$ cat config.mk
export PLATFORM = ihp-sg13g2
export DESIGN_NAME = arb_out_three_flat
export DESIGN_NICKNAME = d
export VERILOG_FILES = /design/src/rtl/arb_out_three_pkg.sv /design/src/rtl/arb_out_three_if.sv /design/src/rtl/arb_out_three_skid_buf_2.sv /design/src/rtl/arb_out_three.sv /design/src/flat_wrapper.sv
export SDC_FILE = /design/constraint.sdc
export NUM_CORES = 1
export LEC_CHECK = 0
export BUFFER_PORTS_ARGS = -buffer_cell sg13g2_buf_2
export CAP_MARGIN = 10
export CORE_UTILIZATION = 50
export CTS_CLUSTER_SIZE = 8
export DETAILED_ROUTE_END_ITERATION = 16
export PLACE_DENSITY = 0.75
export SYNTH_ARGS = -nofsm -noshare
export SYNTH_HDL_FRONTEND = slang
export SYNTH_HIERARCHICAL = 1
export SYNTH_SLANG_ARGS = --single-unit
$ cat constraint.sdc
create_clock -name clk -period 5.3 [get_ports clk]
set_clock_uncertainty 0.2 [all_clocks]
set_input_delay 0.265 -clock clk [delete_from_list [all_inputs] [get_ports clk]]
set_output_delay 0.265 -clock clk [all_outputs]
set_load 0.005 [all_outputs]
$ cat src/rtl/arb_out_three_pkg.sv
// Shared definitions for the three-input wormhole output arbiter:
// flit format, FSM state type and round-robin index arithmetic.
package arb_out_three_pkg;

  localparam int DATA_WIDTH = 16;

  // Flit type lives in the two MSBs of every flit
  localparam logic [1:0] TYPE_BODY = 2'b00;
  localparam logic [1:0] TYPE_HEAD = 2'b01;
  localparam logic [1:0] TYPE_TAIL = 2'b10;

  typedef enum logic {
    ARB_IDLE = 1'b0,
    ARB_LOCK = 1'b1
  } arb_state_e;

  function automatic logic [1:0] flit_type(input logic [DATA_WIDTH-1:0] f);
    return f[DATA_WIDTH-1 -: 2];
  endfunction

  // (p + k) mod 3 for p, k in 0..2
  function automatic logic [1:0] rr_add(input logic [1:0] p, input logic [1:0] k);
    logic [2:0] s;
    s = {1'b0, p} + {1'b0, k};
    if (s >= 3'd3) s = s - 3'd3;
    return s[1:0];
  endfunction

endpackage

$ cat src/rtl/arb_out_three_if.sv
// Flit handshake bundle: three upstream requesters (A/B/C) and one downstream port.
interface arb_out_three_if;
  import arb_out_three_pkg::*;

  logic                  A_valid_i;
  logic                  A_ready_o;
  logic [DATA_WIDTH-1:0] A_data_i;
  logic                  B_valid_i;
  logic                  B_ready_o;
  logic [DATA_WIDTH-1:0] B_data_i;
  logic                  C_valid_i;
  logic                  C_ready_o;
  logic [DATA_WIDTH-1:0] C_data_i;
  logic                  valid_o;
  logic                  ready_i;
  logic [DATA_WIDTH-1:0] data_o;

  modport slave (
    input  A_valid_i, A_data_i, B_valid_i, B_data_i, C_valid_i, C_data_i, ready_i,
    output A_ready_o, B_ready_o, C_ready_o, valid_o, data_o
  );

  modport master (
    output A_valid_i, A_data_i, B_valid_i, B_data_i, C_valid_i, C_data_i, ready_i,
    input  A_ready_o, B_ready_o, C_ready_o, valid_o, data_o
  );

endinterface

$ cat src/rtl/arb_out_three_skid_buf_2.sv
// Two-entry output FIFO with registered occupancy; dout holds the last popped
// flit while empty so the downstream bus does not glitch between packets.
module skid_buf_2
  import arb_out_three_pkg::*;
#(
  parameter int W = DATA_WIDTH
) (
  input  logic         clk,
  input  logic         rst,
  input  logic         push,
  input  logic [W-1:0] din,
  output logic         full,
  input  logic         pop,
  output logic [W-1:0] dout,
  output logic         valid
);

  logic [W-1:0] mem_q [2];
  logic [W-1:0] last_q;
  logic         wr_q, rd_q;
  logic [1:0]   cnt_q, cnt_d;
  logic         do_push, do_pop;

  assign full    = (cnt_q == 2'd2);
  assign valid   = (cnt_q != 2'd0);
  assign do_push = push & ~full;
  assign do_pop  = pop & valid;
  assign dout    = valid ? mem_q[rd_q] : last_q;
  assign cnt_d   = cnt_q + {1'b0, do_push} - {1'b0, do_pop};

  always_ff @(posedge clk) begin
    if (rst) begin
      cnt_q  <= 2'd0;
      wr_q   <= 1'b0;
      rd_q   <= 1'b0;
      last_q <= '0;
    end else begin
      cnt_q <= cnt_d;
      if (do_push) begin
        mem_q[wr_q] <= din;
        wr_q        <= ~wr_q;
      end
      if (do_pop) begin
        last_q <= mem_q[rd_q];
        rd_q   <= ~rd_q;
      end
    end
  end

endmodule

$ cat src/rtl/arb_out_three.sv
// Three-input wormhole output arbiter: round-robin on heads, grant held until
// the tail is accepted, output registered through a 2-entry skid buffer.
module arb_out_three
  import arb_out_three_pkg::*;
#(
  parameter int PRIO_RESET = 0,
  parameter int PCNT_W     = 16
) (
  input  logic              clk,
  input  logic              rst,
  arb_out_three_if.slave    bus,
  output logic [PCNT_W-1:0] pkt_cnt_o
);

  arb_state_e            state_q, state_d;
  logic [1:0]            ptr_q, ptr_d;
  logic [1:0]            gnt_q, gnt_d;
  logic [PCNT_W-1:0]     pkt_cnt_q;
  logic [2:0]            req, rdy;
  logic [1:0]            win, sel;
  logic                  win_vld, sel_vld;
  logic                  fire, skid_ok, skid_full, skid_valid, pop;
  logic [DATA_WIDTH-1:0] fire_data, skid_dout;

  assign req = {bus.C_valid_i, bus.B_valid_i, bus.A_valid_i};

  // Later iterations overwrite earlier ones, so scanning backwards leaves ptr_q highest priority
  always_comb begin
    win     = ptr_q;
    win_vld = 1'b0;
    for (int k = 2; k >= 0; k--) begin
      if (req[rr_add(ptr_q, 2'(k))]) begin
        win     = rr_add(ptr_q, 2'(k));
        win_vld = 1'b1;
      end
    end
  end

  assign sel     = (state_q == ARB_LOCK) ? gnt_q : win;
  assign sel_vld = (state_q == ARB_LOCK) ? 1'b1 : win_vld;
  assign skid_ok = ~skid_full;

  generate
    for (genvar gi = 0; gi < 3; gi++) begin : g_rdy
      assign rdy[gi] = ~rst & skid_ok & sel_vld & (sel == 2'(gi));
    end
  endgenerate

  assign bus.A_ready_o = rdy[0];
  assign bus.B_ready_o = rdy[1];
  assign bus.C_ready_o = rdy[2];
  assign fire          = |(req & rdy);

  always_comb begin
    case (sel)
      2'd1:    fire_data = bus.B_data_i;
      2'd2:    fire_data = bus.C_data_i;
      default: fire_data = bus.A_data_i;
    endcase
  end

  always_comb begin
    state_d = state_q;
    ptr_d   = ptr_q;
    gnt_d   = gnt_q;
    case (state_q)
      ARB_IDLE: begin
        if (fire) begin
          gnt_d = sel;
          // A stray TAIL in IDLE is forwarded but never opens a grant
          if (flit_type(fire_data) != TYPE_TAIL) state_d = ARB_LOCK;
        end
      end
      ARB_LOCK: begin
        if (fire && flit_type(fire_data) == TYPE_TAIL) begin
          state_d = ARB_IDLE;
          ptr_d   = rr_add(gnt_q, 2'd1);
        end
      end
      default: state_d = ARB_IDLE;
    endcase
  end

  always_ff @(posedge clk) begin
    if (rst) begin
      state_q   <= ARB_IDLE;
      ptr_q     <= 2'(PRIO_RESET);
      gnt_q     <= 2'd0;
      pkt_cnt_q <= '0;
    end else begin
      state_q <= state_d;
      ptr_q   <= ptr_d;
      gnt_q   <= gnt_d;
      if (pop && flit_type(skid_dout) == TYPE_TAIL) pkt_cnt_q <= pkt_cnt_q + 1'b1;
    end
  end

  skid_buf_2 #(.W(DATA_WIDTH)) u_skid (
    .clk   (clk),
    .rst   (rst),
    .push  (fire),
    .din   (fire_data),
    .full  (skid_full),
    .pop   (pop),
    .dout  (skid_dout),
    .valid (skid_valid)
  );

  assign bus.valid_o = skid_valid & ~rst;
  assign bus.data_o  = skid_dout;
  assign pop         = bus.valid_o & bus.ready_i;
  assign pkt_cnt_o   = pkt_cnt_q;

endmodule

$ cat src/flat_wrapper.sv
// flat-port wrapper written by rule: the top's interface ports become plain ports
module arb_out_three_flat import arb_out_three_pkg::*;
#(
  parameter int PRIO_RESET = 0,
  parameter int PCNT_W     = 16
)
  (clk, rst, pkt_cnt_o, bus_A_valid_i, bus_A_data_i, bus_B_valid_i, bus_B_data_i, bus_C_valid_i, bus_C_data_i, bus_ready_i, bus_A_ready_o, bus_B_ready_o, bus_C_ready_o, bus_valid_o, bus_data_o);
  arb_out_three_if bus_i ();
  input  logic clk;
  input  logic rst;
  output logic [PCNT_W-1:0] pkt_cnt_o;
  input wire logic [$bits(bus_i.A_valid_i)-1:0] bus_A_valid_i;
  input wire logic [$bits(bus_i.A_data_i)-1:0] bus_A_data_i;
  input wire logic [$bits(bus_i.B_valid_i)-1:0] bus_B_valid_i;
  input wire logic [$bits(bus_i.B_data_i)-1:0] bus_B_data_i;
  input wire logic [$bits(bus_i.C_valid_i)-1:0] bus_C_valid_i;
  input wire logic [$bits(bus_i.C_data_i)-1:0] bus_C_data_i;
  input wire logic [$bits(bus_i.ready_i)-1:0] bus_ready_i;
  output wire logic [$bits(bus_i.A_ready_o)-1:0] bus_A_ready_o;
  output wire logic [$bits(bus_i.B_ready_o)-1:0] bus_B_ready_o;
  output wire logic [$bits(bus_i.C_ready_o)-1:0] bus_C_ready_o;
  output wire logic [$bits(bus_i.valid_o)-1:0] bus_valid_o;
  output wire logic [$bits(bus_i.data_o)-1:0] bus_data_o;
  assign bus_i.A_valid_i = bus_A_valid_i;
  assign bus_i.A_data_i = bus_A_data_i;
  assign bus_i.B_valid_i = bus_B_valid_i;
  assign bus_i.B_data_i = bus_B_data_i;
  assign bus_i.C_valid_i = bus_C_valid_i;
  assign bus_i.C_data_i = bus_C_data_i;
  assign bus_i.ready_i = bus_ready_i;
  assign bus_A_ready_o = bus_i.A_ready_o;
  assign bus_B_ready_o = bus_i.B_ready_o;
  assign bus_C_ready_o = bus_i.C_ready_o;
  assign bus_valid_o = bus_i.valid_o;
  assign bus_data_o = bus_i.data_o;
  arb_out_three #(.PRIO_RESET(PRIO_RESET), .PCNT_W(PCNT_W)) u_core (.clk(clk), .rst(rst), .bus(bus_i), .pkt_cnt_o(pkt_cnt_o));
endmodule
==> impl.org, run 1 <==
** Critical path
- CP max FO :: 8
- Data arrival time of the critical path :: 2600 ps
- For the worst setup path, the data required time is 5310 ps.
- Worst setup path class :: flip-flop to flip-flop
- The worst setup path is captured at a flip-flop.
- Nature of the critical path startpoint :: flip-flop

** Timing
- Setup repair after global routing left no endpoint under its margin.
- Setup violations remaining at the end of the flow were counted as 0.
- Fin. Hold Viols :: 0
- At the pin with the least slew margin, the transition time is 453 ps.
- For the final routed database, the setup TNS stands at 0 ps.
- The count of pins over their slew limit was 0.
- Of the available clock period, the critical path in the final layout requires 0.489.
- Pins over their fanout limit :: 1
- Fmax :: 386 MHz
- The worst path in the final design needs a cycle of 2590 ps, including I/O delays and setup.
- Worst slew margin relative to its limit :: 0.819

** CTS
- Number of buffers inserted for hold repair after clock tree synthesis :: 0
- For this design, the sink count on the clock tree is 74.
- The clock passes through at most 2 buffers.
- TritonCTS built the clock tree.
- The number of setup buffers added after CTS is 0.
- CTS placed an instance of buf_4 at the clock tree root.
- Total clock buffers created by CTS :: 17
- Clock-pin transition on the worst setup and hold timing paths :: 30 ps
- CTS built an H-tree with a depth of 4.
- The later pin in the worst-skew pair is clocked with a latency of 330 ps.
- Gates resized during post-CTS repair numbered 0.

** Drt
- Dividing the detail-routed wire length by the instance count gives 22.9 um.
- The routed design has 13400 um of wire.
- DRC violation total after the first TritonRoute iteration :: 145
- After detailed routing, the number of vias per cell comes to 5.32.
- The detail route stage leaves a number of antenna-violating nets equal to 0.
- DRC violations left :: 0
- DRT Pass-1 Iters :: 4
- Count of vias placed by the detailed router :: 3105

** Floorplanning
- From bottom edge to top edge, the die measures 155 um.
- FP Rows :: 31
- DIE AREA :: 0.0242 mm^2
- The initial utilization of the core area, before any placement, comes to 0.516.
- Number of placed I/O pins :: 90
- The design received a total of 0 well taps at floorplan.
- Die outline width :: 155 um
- The core region is 0.0141 mm^2.

** Worst hold path
- Worst min-delay path category :: input pin to flip-flop

** Finish
- Reg area :: 0.00363 mm^2
- Share of post-route cells with drive strength above 1 :: 0.204
- Cell area after layout :: 0.00897 mm^2
- Multi-input gate area :: 0.00321 mm^2
- Fill cell instance count of the final layout :: 719
- Layout overhead on the synthesized area :: 23.7%
- The net count of the finished layout is 634.
- The number of antenna diodes in the final layout is 0.

** GRT
- Summed over all layers, the global routing overflow is 0.
- Global routing usage summed across all routing layers :: 0.0773
- Via count of the first global-routing pass :: 3240
- The number of antenna violations at the first check in global routing was 0.
- First-pass GRT wire length :: 21100 um
- Largest net degree at the start of global routing :: 17

** Placed design
- After detailed placement, the total cell area comes to 0.00854 mm^2.
- Post-DP HPWL :: 10600 um
- At the end of routability-driven placement, the weighted congestion stood at 0.497.
- The count of buffers added on input and output ports is 89.

** Synth
- The number of different library cells used by synthesis comes to 36.
- Number of register bits inferred by synthesis :: 74
- Summing every instance area after synthesis gives 0.00725 mm^2.
- Gate count of the mapped netlist :: 395
- For this run, the leading register cell type out of synthesis is dfrbpq_1.
- Proportion of synthesized chip area in sequential cells :: 0.500
- Dividing the synthesized area by the synthesized cell count gives 18.4 um^2.
- Synth Warn # :: 5

** Job
- Max cap viols :: 0

** Status
- Failing checks :: max-fanout violations
- Result of the run :: complete, but fails checks

** Pwr
- Leak pwr :: 368 nW
- In this run the power density over the cells is 179 mW/mm^2.
- VDD sags by at most 0.00210 V.
-- routing by layer --
metal,routed length (um),GRT usage
Metal3,5290,0.111
Metal5,16,0
Metal4,145,0
Metal2,7900,0.210
-- synthesized netlist by cell type, types with 2 or more instances --
cell      number  area share
a21o_1         2      0.0035
a21oi_1        6      0.0075
a221oi_1       4      0.0080
a22oi_1       15       0.022
and2_1         6      0.0075
and3_1         3      0.0053
and4_1         4      0.0080
buf_1         14       0.014
buf_2          2      0.0025
buf_4          3      0.0060
buf_8          3      0.0098
dfrbpq_1      74        0.50
inv_1         27       0.020
mux2_1        62        0.16
mux2_2         6       0.017
nand2_1       10       0.010
nand2b_1       7      0.0088
nand3_1        6      0.0075
nand3b_1       2      0.0035
nand4_1        4      0.0060
nor2_1        43       0.043
nor2b_1       21       0.026
nor3_1        20       0.025
nor4_2         2      0.0060
o21ai_1       20       0.025
tiehi          2      0.0020
xnor2_1        7       0.014
xor2_1        12       0.024
-- per-stage QoR --
stage | cells | hold slack, ps | power [mW] | utilization | worst slack (ps)
after global routing | 584 | 27.4 | 1.68 | 0.638 | 2490
after CTS | 584 | 28.6 | 1.61 | 0.638 | 2730
after floorplan | 467 | 83.1 | 1.15 | - | 3070
after global placement | 561 | 92.8 | 1.22 | 0.607 | 2850
final | 584 | 32.4 | 1.60 | 0.638 | 2710
after detailed placement | 561 | 98.5 | 1.23 | 0.607 | 2730
-- path summary, 6_finish.rpt --
check / startpoint / to / slack [ps] / cells after the start
hold reg to reg: u_core/u_skid/last_q[5] / u_core/u_skid/last_q[5] / 110 / 2
setup reg to reg: u_core/state_q / u_core/u_skid/mem_q[0][7] / 2710 / 14
setup / recovery: u_core/state_q / u_core/u_skid/mem_q[0][7] / 2710 / 14
hold / removal: bus_ready_i / u_core/pkt_cnt_o[0] / 30 / 5
-- where the power goes --
part | internal, mW | switching (mW)
sequential | 0.922 | 0.0422
clock | 0.231 | 0.149
combinational | 0.148 | 0.112
total | 1.30 | 0.303
-- layout by cell type (no fill, tap or decap), types with 2 or more instances in the layout --
cell      Yosys  final
xor2_1       12     12
nand3b_1      2      2
buf_2         2     89
a21oi_1       6      6
buf_1        14     27
and4_1        4      4
mux2_1       62     62
nor2_1       43     43
xnor2_1       7      7
nor3_1       20     20
nor4_2        2      2
nor2b_1      21     21
a221oi_1      4      4
mux2_2        6      6
and2_1        6      6
a21o_1        2      2
nand3_1       6      6
buf_8         3     16
inv_1        27     33
nand4_1       4      4
nand2_1      10     10
dfrbpq_1     74     74
and3_1        3      3
a22oi_1      15     15
nand2b_1      7      7
tiehi         2     74
o21ai_1      20     20
-- final cells by class --
type / instances / share of cell area
Clock buffer: 17 / 0.0437
Clock inverter: 6 / 0.00364
Inverter: 29 / 0.0184
Multi-Input combinational cell: 268 / 0.358
Sequential cell: 74 / 0.404
Tie cell: 74 / 0.0599
Timing Repair Buffer: 116 / 0.112
-- flip-flops by register name (all words and copies together) (netlist names), named ones only --
register	flops
u_core/gnt_q	2
u_core/pkt_cnt_o	16
u_core/ptr_q	2
u_core/state_q	1
u_core/u_skid/cnt_q	2
u_core/u_skid/last_q	16
u_core/u_skid/mem_q	32
u_core/u_skid/rd_q	1
u_core/u_skid/wr_q	1
-- cell families (layout without fill, tap and decap cells) --
| group | Yosys count | after routing | synth area share |
|---|---|---|---|
| buffers and inverters | 51 | 168 | 0.0551 |
| muxes | 68 | 68 | 0.172 |
| xor gates and xnor gates | 19 | 19 | 0.0380 |
| AOI/OAI and AO/OA | 47 | 47 | 0.0665 |
| other | 2 | 74 | 0.00200 |
| and+or+nand+nor | 134 | 134 | 0.167 |
| DFF | 74 | 74 | 0.500 |
-- critical path, cell delays in order (launching register included) --
cell	delay, ps
dfrbpq_1	190
buf_1	150
nand2b_1	100
o21ai_1	70
a21o_1	140
buf_1	140
nor2_1	100
a21oi_1	100
inv_1	110
buf_1	180
inv_1	90
nor4_2	180
buf_1	240
buf_1	270
mux2_1	210
(Power assumes the default switching activity.)
==> run 2, diff against run 1 <==
--- a/config.mk
+++ b/config.mk
@@ -10,7 +10,7 @@
 export CORE_UTILIZATION = 50
 export CTS_CLUSTER_SIZE = 8
 export DETAILED_ROUTE_END_ITERATION = 16
-export PLACE_DENSITY = 0.75
+export PLACE_DENSITY = 0.78
 export SYNTH_ARGS = -nofsm -noshare
 export SYNTH_HDL_FRONTEND = slang
 export SYNTH_HIERARCHICAL = 1
==> constraint.sdc (replaced) <==
create_clock -name clk -period 2.2 [get_ports clk]
set_clock_uncertainty 0.2 [all_clocks]
set_input_delay 0.11 -clock clk [delete_from_list [all_inputs] [get_ports clk]]
set_output_delay 0.11 -clock clk [all_outputs]
set_load 0.005 [all_outputs]
==> run 2 against run 1 <==
The flow still finishes with violations (max-fanout violations). Combinational power increased to 2.7 times the previous value. First-iteration DRC count is 26% higher. Non-clock buffer count grew 59. Flip-flop and latch count did not move. Utilization is 6.6 points higher.
==> impl.org, run 2 (synthesized netlist as in run 1, its figures left out) <==
** Drt
- The number of iterations in the first detailed-routing pass came to 4 (unchanged).
- Metal4 wirelength from detailed routing :: 317 um (was 145 um)
- Detailed Route WL :: 14900 um (was 13400 um)
- The number of antenna-violating nets in the routed design was 0 (unchanged).
- The amount of wire on Metal3 after detailed routing is 5670 um (was 5290 um).
- The number of DRC violations after detailed-routing iteration 0 is 183 (was 145).
- Via count normalized by instance count :: 5.39 (was 5.32)
- Wire per inst :: 23.2 um (was 22.9 um)
- DRC violations left :: 0 (unchanged)
- Metal2 WL :: 8900 um (was 7900 um)
- Count of vias placed by the detailed router :: 3463 (was 3105)

** Critical path
- The critical path arrival is 2080 ps (was 2600 ps).
- Worst reg2reg endpoint :: u_core/pkt_cnt_o[15] (was u_core/u_skid/mem_q[0][7])
- The stage delay of the slowest cell on the critical path was 260 ps (was 270 ps).
- The worst setup path category is flip-flop to flip-flop (unchanged).
- Number of cells traversed by the worst register-to-register path :: 9 (was 14)
- CP Cell Sequence: nor2_2 > mux2_1 > nand2b_1 > nor4_2 > and4_1 > and4_1 > nand4_1 > xor2_1 > nor2_1 (was buf_1 > nand2b_1 > o21ai_1 > a21o_1 > buf_1 > nor2_1 > a21oi_1 > inv_1 > buf_1 > inv_1 > nor4_2 > buf_1 > buf_1 > mux2_1).
- The origin of the critical flop-to-flop path was u_core/u_skid/cnt_q[1] (was u_core/state_q).
- Req. time, crit path :: 2210 ps (was 5310 ps)
- Capturing element type of the critical path :: flip-flop (unchanged)
- Most numerous cell on the critical path :: and4_1 (was buf_1)
- CP max FO :: 6 (was 8)
- Slowest cell on the critical path :: and4_1 (was buf_1)
- The source of the critical timing path was u_core/u_skid/cnt_q[1] (was u_core/state_q).
- Worst-case register-to-register setup slack :: 130 ps (was 2710 ps)
- The startpoint class of the critical path is a flip-flop (unchanged).
- Critical path capture point :: u_core/pkt_cnt_o[15] (was u_core/u_skid/mem_q[0][7])

** Status
- Result of the run: complete, but fails checks (unchanged).
- Failing checks :: max-fanout violations (unchanged)

** CTS
- The TritonCTS sink count was 74 (unchanged).
- Clk buf depth :: 2 (unchanged)
- H-tree depth :: 4 (unchanged)
- Total clock buffers created by CTS :: 17 (unchanged)
- The clock network latency to the later pin of the worst-skew pair was 330 ps (about the same).
- Clock tree root buffer cell :: buf_4 (unchanged)
- Clock-pin transition on the worst setup and hold timing paths :: 30 ps (about the same)
- The CTS tree is built (unchanged).

** GRT
- The number of antenna violations at the first check in global routing was 0 (unchanged).
- Largest net degree at the start of global routing :: 17 (unchanged)
- The final global-route overflow total was 0 (unchanged).
- First-pass GRT wire length :: 23000 um (was 21100 um)
- The aggregate global-route resource usage came to 0.0847 (was 0.0773).
- Via count of the first global-routing pass :: 3507 (was 3240)

** Timing
- Unrepaired setup endpoints after global routing :: no (unchanged)
- Fmax :: 483 MHz (was 386 MHz)
- The time the final worst path needs with I/O delays and setup came to 2070 ps (was 2590 ps).
- Fin. Hold Viols :: 0 (unchanged)
- The relative slew slack was 0.827 (was 0.819).
- The final-layout setup total negative slack is 0 ps (unchanged).
- Worst hold slack after final layout :: 25.5 ps (was 32.4 ps)
- Final critical-path share of the clock period :: 0.941 (was 0.489)
- Worst Setup Slack, final :: 129 ps (was 2710 ps)
- Setup-violating endpoint count in the final report :: 0 (unchanged)
- Pins Over Slew Limit :: 0 (unchanged)
- Actual slew at the worst max-slew pin :: 433 ps (was 453 ps)
- The number of max-fanout violations in the final report is 1 (unchanged).

** Pwr
- Power density normalized to cell area :: 401 mW/mm^2 (was 179 mW/mm^2)
- Leak pwr :: 332 nW (was 368 nW)
- VDD IR max :: 0.00456 V (was 0.00210 V)

** Floorplanning
- Starting density of the core :: 0.516 (unchanged)
- Inserted tap cell count :: 0 (unchanged)
- The floorplan die width came to 155 um (unchanged).
- Number of placed I/O pins :: 90 (unchanged)
- The core region area was 0.0141 mm^2 (unchanged).
- Die Y-Extent :: 155 um (unchanged)
- DIE AREA :: 0.0242 mm^2 (unchanged)
- The site row count came to 31 (unchanged).

** Finish
- The area growth from synthesis to final layout is 36.4% (was 23.7%).
- The finished layout cell area is 0.00989 mm^2 (was 0.00897 mm^2).
- Commonest non-fill, non-tap cell in the layout :: buf_2 (unchanged)
- The share of cells above drive strength 1 was 0.199 (was 0.204).
- The flip-flop count of the largest register after layout is 32 (unchanged).
- The count of inserted antenna diode cells is 0 (unchanged).
- Final layout net count :: 693 (was 634)
- The register containing the most flip-flops in the final layout is u_core/u_skid/mem_q (unchanged).
- Commonest cells after routing, fill and taps aside: buf_2 (93), tiehi (74), dfrbpq_1 (72), mux2_1 (62), dlygate4sd3_1 (50) (was buf_2 (89), dfrbpq_1 (74), tiehi (74), mux2_1 (62), nor2_1 (43)).

** Placed design
- Pre-CTS setup slack :: -81.6 ps (was 2730 ps)
- Number of port buffers :: 89 (unchanged)
- Weighted congestion at the end of routability-driven global placement :: 0.503 (was 0.497)
- Post-DP HPWL :: 10800 um (was 10600 um)
- Post-placement cell area :: 0.00860 mm^2 (was 0.00854 mm^2)

** Worst hold path
- The path type of the worst min-delay path is input pin to flip-flop (unchanged).

** Job
- The number of max-cap violations is 0 (unchanged).
-- run 2: cell types whose count changed in the layout (fill, tap and decap cells not counted), sizes merged --
cell / change
buf: +9
dlygate4sd3: +50
-- run 2: metrics by stage --
stage	util	power, mW	instances
final	0.703	3.96	643
after global routing	0.703	4.13	643
after CTS	0.700	3.96	640
after detailed placement	0.611	2.98	566
after global placement	0.611	2.95	565
after floorplan	-	2.77	467
-- run 2: layout make-up --
class / instances / area, um^2
clock buffers: 17 / 392
clock inverters: 6 / 32.7
fillers: 648 / 4170
inverters: 29 / 165
multi-input cells: 268 / 3210
flip-flops and latches: 74 / 3630
tie cells: 74 / 537
repair buffers: 175 / 1920
-- run 2: repair_timing --
item / in CTS / in global routing
gates resized for setup: 0 / 8
pin swaps: 1 / 4
setup buffers: 1 / 3
hold buffers: 50 / 2
endpoints found under the setup margin: 8 / 30
hold endpoints to repair: 55 / 3
-- run 2: worst min-delay path by stage --
stage | startpoint | end | depth (start not counted)
after floorplan | rst | u_core/u_skid/last_q[0] | 2
after global placement | u_core/u_skid/last_q[7] | u_core/u_skid/last_q[7] | 2
after detailed placement | u_core/u_skid/last_q[10] | u_core/u_skid/last_q[10] | 2
after CTS | bus_B_valid_i | u_core/gnt_q[1] | 5
after global routing | bus_B_data_i[14] | u_core/u_skid/mem_q[0][14] | 5
final | bus_B_data_i[14] | u_core/u_skid/mem_q[0][14] | 5
-- run 2: metal layers --
metal / vias to the layer above / track usage / share of wire
Metal3: 70 / 0.119 / 0.38
Metal2: 1560 / 0.233 / 0.60
Metal1: 1833 / - / -
Metal5: - / 0 / 0
Metal4: 0 / 0 / 0.021
-- run 2: critical path: cells and delay by family (launching register included) --
kind             cells  cell delay (ps)
XOR/XNOR             1              130
flip-flops           1              230
AND/OR/NAND/NOR      7             1190
multiplexers         1              190
-- run 2: where the power goes --
part / internal, mW / total, mW / switching, mW
clock network: 0.556 / 0.917 / 0.361
registers: 2.22 / 2.33 / 0.111
logic: 0.420 / 0.713 / 0.293
total: 3.20 / 3.96 / 0.765
==> run 3, diff against run 2 <==
--- a/config.mk
+++ b/config.mk
@@ -5,6 +5,7 @@
 export SDC_FILE = /design/constraint.sdc
 export NUM_CORES = 1
 export LEC_CHECK = 0
+export ABC_AREA = 1
 export BUFFER_PORTS_ARGS = -buffer_cell sg13g2_buf_2
 export CAP_MARGIN = 10
 export CORE_UTILIZATION = 50
==> run 3 against run 2 <==
The run ends with negative hold slack, max-fanout violations unresolved. Register-to-register slack is essentially flat. Non-clock buffer count grew 16. Hold slack lost 38 ps. Wire length grew 11%. Critical path type unchanged.
==> impl.org, run 3 <==
** Pwr
- The static leakage power came to 320 nW (was 332 nW).
- The peak supply drop is 0.00568 V (was 0.00456 V).
- Comb pwr share :: 0.207 (was 0.180)
- Power density normalized to cell area :: 401 mW/mm^2 (about the same)
- The clock share of power is 0.224 (was 0.231).
- The fraction of power spent switching nets is 0.230 (was 0.193).
- The portion of total power attributed to sequential cells is 0.568 (was 0.589).
- Net switching power :: 0.939 mW (was 0.765 mW)
- The internal cell power is 3.14 mW (was 3.20 mW).

** Critical path
- The slack of the worst reg-to-reg path came to 140 ps (was 130 ps).
- Capturing element type of the critical path :: flip-flop (unchanged)
- Critical path capture point :: u_core/u_skid/mem_q[1][1] (was u_core/pkt_cnt_o[15])
- The source of the critical timing path is u_core/ptr_q[1] (was u_core/u_skid/cnt_q[1]).
- Nature of the critical path startpoint :: flip-flop (unchanged)
- CP max FO :: 8 (was 6)
- Worst reg2reg endpoint :: u_core/u_skid/mem_q[1][1] (was u_core/pkt_cnt_o[15])
- The worst setup path category is flip-flop to flip-flop (unchanged).
- Number of cells traversed by the worst register-to-register path :: 19 (was 9)
- The data required time at the worst endpoint was 2200 ps (was 2210 ps).
- Worst reg2reg startpoint :: u_core/ptr_q[1] (was u_core/u_skid/cnt_q[1])
- The critical path arrival is 2060 ps (was 2080 ps).

** Drt
- The average wire per cell in the routed design was 20.7 um (was 23.2 um).
- The number of iterations in the first detailed-routing pass came to 4 (unchanged).
- Count of vias placed by the detailed router :: 4231 (was 3463)
- Via count normalized by instance count :: 5.33 (was 5.39)
- The final routed wirelength across all metal layers is 16500 um (was 14900 um).
- Count of antenna-violating nets left after detailed routing :: 0 (unchanged)
- DRC violation total after the first TritonRoute iteration :: 213 (was 183)
- The count of unresolved DRC violations after routing was 0 (unchanged).

** Finish
- Most flop-heavy register :: u_core/u_skid/mem_q (unchanged)
- The final net count came to 844 (was 693).
- The flip-flop count of the largest register after layout came to 32 (unchanged).
- Antenna Cells :: 0 (unchanged)
- The most common cell after layout, fill and taps aside is buf_2 (unchanged).
- Commonest cells after routing, fill and taps aside :: buf_2 (98), nor2_1 (75), tiehi (74), inv_1 (71), dfrbpq_1 (70) (was buf_2 (93), tiehi (74), dfrbpq_1 (72), mux2_1 (62), dlygate4sd3_1 (50))
- Share of post-route cells with drive strength above 1 :: 0.195 (was 0.199)
- The finished layout cell area was 0.0102 mm^2 (was 0.00989 mm^2).
- The area growth from synthesis to final layout is 36.9% (was 36.4%).

** Timing
- The count of endpoints failing hold in the final timing report came to 1 (was 0).
- Actual slew at the worst max-slew pin :: 236 ps (was 433 ps)
- Min Tclk post-route :: 2060 ps (was 2070 ps)
- The final-layout setup total negative slack was 0 ps (unchanged).
- The final worst-path cycle share came to 0.936 (was 0.941).
- Setup-violating endpoint count in the final report :: 0 (unchanged)
- The relative slew slack was 0.906 (was 0.827).
- Pins over their fanout limit :: 1 (unchanged)
- The peak clock frequency supported by timing is 486 MHz (was 483 MHz).
- The worst hold slack came to -12.7 ps (was 25.5 ps).
- Pins Over Slew Limit :: 0 (unchanged)

** Status
- Failing checks :: negative hold slack, max-fanout violations (was max-fanout violations)
- Result of the run :: complete, but fails checks (unchanged)

** Synth
- Most instantiated library cell after synthesis :: nor2_1 (was dfrbpq_1)
- Number of register bits inferred by synthesis :: 74 (unchanged)
- Top cell type by total area after synthesis :: dfrbpq_1 (unchanged)
- Post-synth cell types :: 29 (was 36)
- Most used flip-flop cell after synthesis :: dfrbpq_1 (unchanged)
- The area share of the largest cell type after synthesis is 0.488 (was 0.500).
- Leading cell types by total area after synthesis :: dfrbpq_1 (49%), o21ai_1 (8.2%), nor2_1 (7.5%), nand2_1 (7.1%), a21oi_1 (5.3%) (was dfrbpq_1 (50%), mux2_1 (16%), nor2_1 (4.3%), nor2b_1 (2.6%), nor3_1 (2.5%))
- Top cells by instance count after synthesis :: nor2_1 (77), dfrbpq_1 (74), nand2_1 (73), o21ai_1 (67), inv_1 (66) (was dfrbpq_1 (74), mux2_1 (62), nor2_1 (43), inv_1 (27), nor2b_1 (21))
- Per-instance average area after synthesis :: 13.9 um^2 (was 18.4 um^2)
- The cell area after synthesis is 0.00743 mm^2 (was 0.00725 mm^2).
- Proportion of synthesized chip area in sequential cells :: 0.488 (was 0.500)
- Gate count of the mapped netlist :: 534 (was 395)
- The synthesis warning total is 5 (unchanged).

** Floorplanning
- FP Rows :: 31 (unchanged)
- The number of well taps came to 0 (unchanged).
- Core Box Area :: 0.0142 mm^2 (was 0.0141 mm^2)
- The die outline area is 0.0246 mm^2 (was 0.0242 mm^2).
- The vertical die dimension was 157 um (was 155 um).
- The initial standard-cell utilization of the core was 0.522 (was 0.516).
- The floorplan die width is 157 um (was 155 um).
- Number of placed I/O pins :: 90 (unchanged)

** GRT
- The final global-route overflow total is 0 (unchanged).
- Global routing usage summed across all routing layers :: 0.0897 (was 0.0847)
- The maximum number of pins on one net before global-route repair came to 17 (unchanged).
- First-pass GRT wire length :: 25500 um (was 23000 um)
- Antenna violations before repair :: 0 (unchanged)
- Via count of the first global-routing pass :: 4136 (was 3507)

** Worst hold path
- The path type of the worst min-delay path is input pin to flip-flop (unchanged).

** Placed design
- Number of port buffers :: 89 (unchanged)
- The placer congestion estimate came to 0.568 (was 0.503).
- The instance area after placement was 0.00876 mm^2 (was 0.00860 mm^2).
- Post-DP HPWL :: 11700 um (was 10800 um)

** CTS
- The clock-pin slew reported for the worst setup and hold paths after clock tree synthesis came to 30 ps (about the same).
- Total clock buffers created by CTS :: 17 (unchanged)
- The H-tree level count is 4 (unchanged).
- CTS sink count :: 74 (unchanged)
- CTS tree :: built (unchanged)
- Clk Latency, worst-skew pair :: 330 ps (about the same)
- The worst-case clock buffer depth is 2 (unchanged).
- The clock tree root driver cell was buf_4 (unchanged).

** Job
- The number of max-cap violations is 0 (unchanged).
run 3: logic make-up after synthesis:
kind of cell | count (synthesis) | synth area share
and+or+nand+nor | 231 | 0.253
AOI/OAI and AO/OA | 126 | 0.159
buffers and inverters | 97 | 0.0906
DFF | 74 | 0.488
xor gates and xnor gates | 4 | 0.00781
other | 2 | 0.00195
run 3: area by class of cell:
cell class	count	area, um^2
tie	74	537
multi-input combinational	361	3160
timing repair buffer	191	2020
inverter	71	397
clock buffer	17	392
fill	669	4060
clock inverter	6	32.7
sequential	74	3630
run 3: critical path, stage by stage (launching register included):
cell and delay, ps:
dfrbpq_2 200, inv_1 50, nand2_1 80, inv_1 70
nand2_1 80, and2_1 110, and2_1 90, nand2_1 50
nand2_2 80, nor2_2 90, nand3_1 100, nand2_1 60
nor2_2 50, inv_1 40, inv_1 40, a21oi_2 80
nand3_1 100, buf_2 140, buf_2 130, o21ai_1 90
run 3: repair_timing:
action | 4_1_cts | 5_1_grt
setup buffers | 0 | 16
gates resized for setup | 0 | 18
hold buffers | 48 | 1
endpoints found under the hold margin | 51 | 1
setup endpoints to repair | 0 | 39
run 3: how the worst min path moves through the flow:
stage,start,endpoint,slack (ps),depth (start not counted)
floorplan,rst,u_core/pkt_cnt_o[4],40,2
global placement,u_core/u_skid/mem_q[1][14],u_core/u_skid/mem_q[1][14],80,2
detailed placement,u_core/u_skid/mem_q[1][10],u_core/u_skid/mem_q[1][10],80,2
CTS,bus_C_valid_i,u_core/state_q,3,5
global route,bus_A_valid_i,u_core/state_q,10,5
finish,bus_A_valid_i,u_core/state_q,-10,5
run 3: per-layer routing:
| layer | wire [um] | track usage | vias up |
|---|---|---|---|
| Metal5 | 0 | 0 | - |
| Metal1 | - | - | 2215 |
| Metal3 | 7050 | 0.138 | 119 |
| Metal2 | 8830 | 0.226 | 1897 |
| Metal4 | 570 | 0.00445 | 0 |
run 3: power by group through the flow:
| stage | sequential [mW] | clock, mW | combinational, mW |
|---|---|---|---|
| floorplan | 2.30 | 0 | 0.508 |
| global placement | 2.33 | 0 | 0.718 |
| finish | 2.32 | 0.916 | 0.847 |
| CTS | 2.32 | 0.935 | 0.807 |
| global route | 2.34 | 0.989 | 0.950 |
| detailed placement | 2.34 | 0 | 0.753 |
run 3: per-stage QoR:
step	cells	util	setup WS (ps)	total power [mW]
final	794	0.715	140	4.08
after floorplan	606	-	172	2.81
after CTS	777	0.701	47.3	4.06
after detailed placement	706	0.616	59.3	3.09
after global placement	706	0.616	185	3.05
after global routing	794	0.715	-55.1	4.28
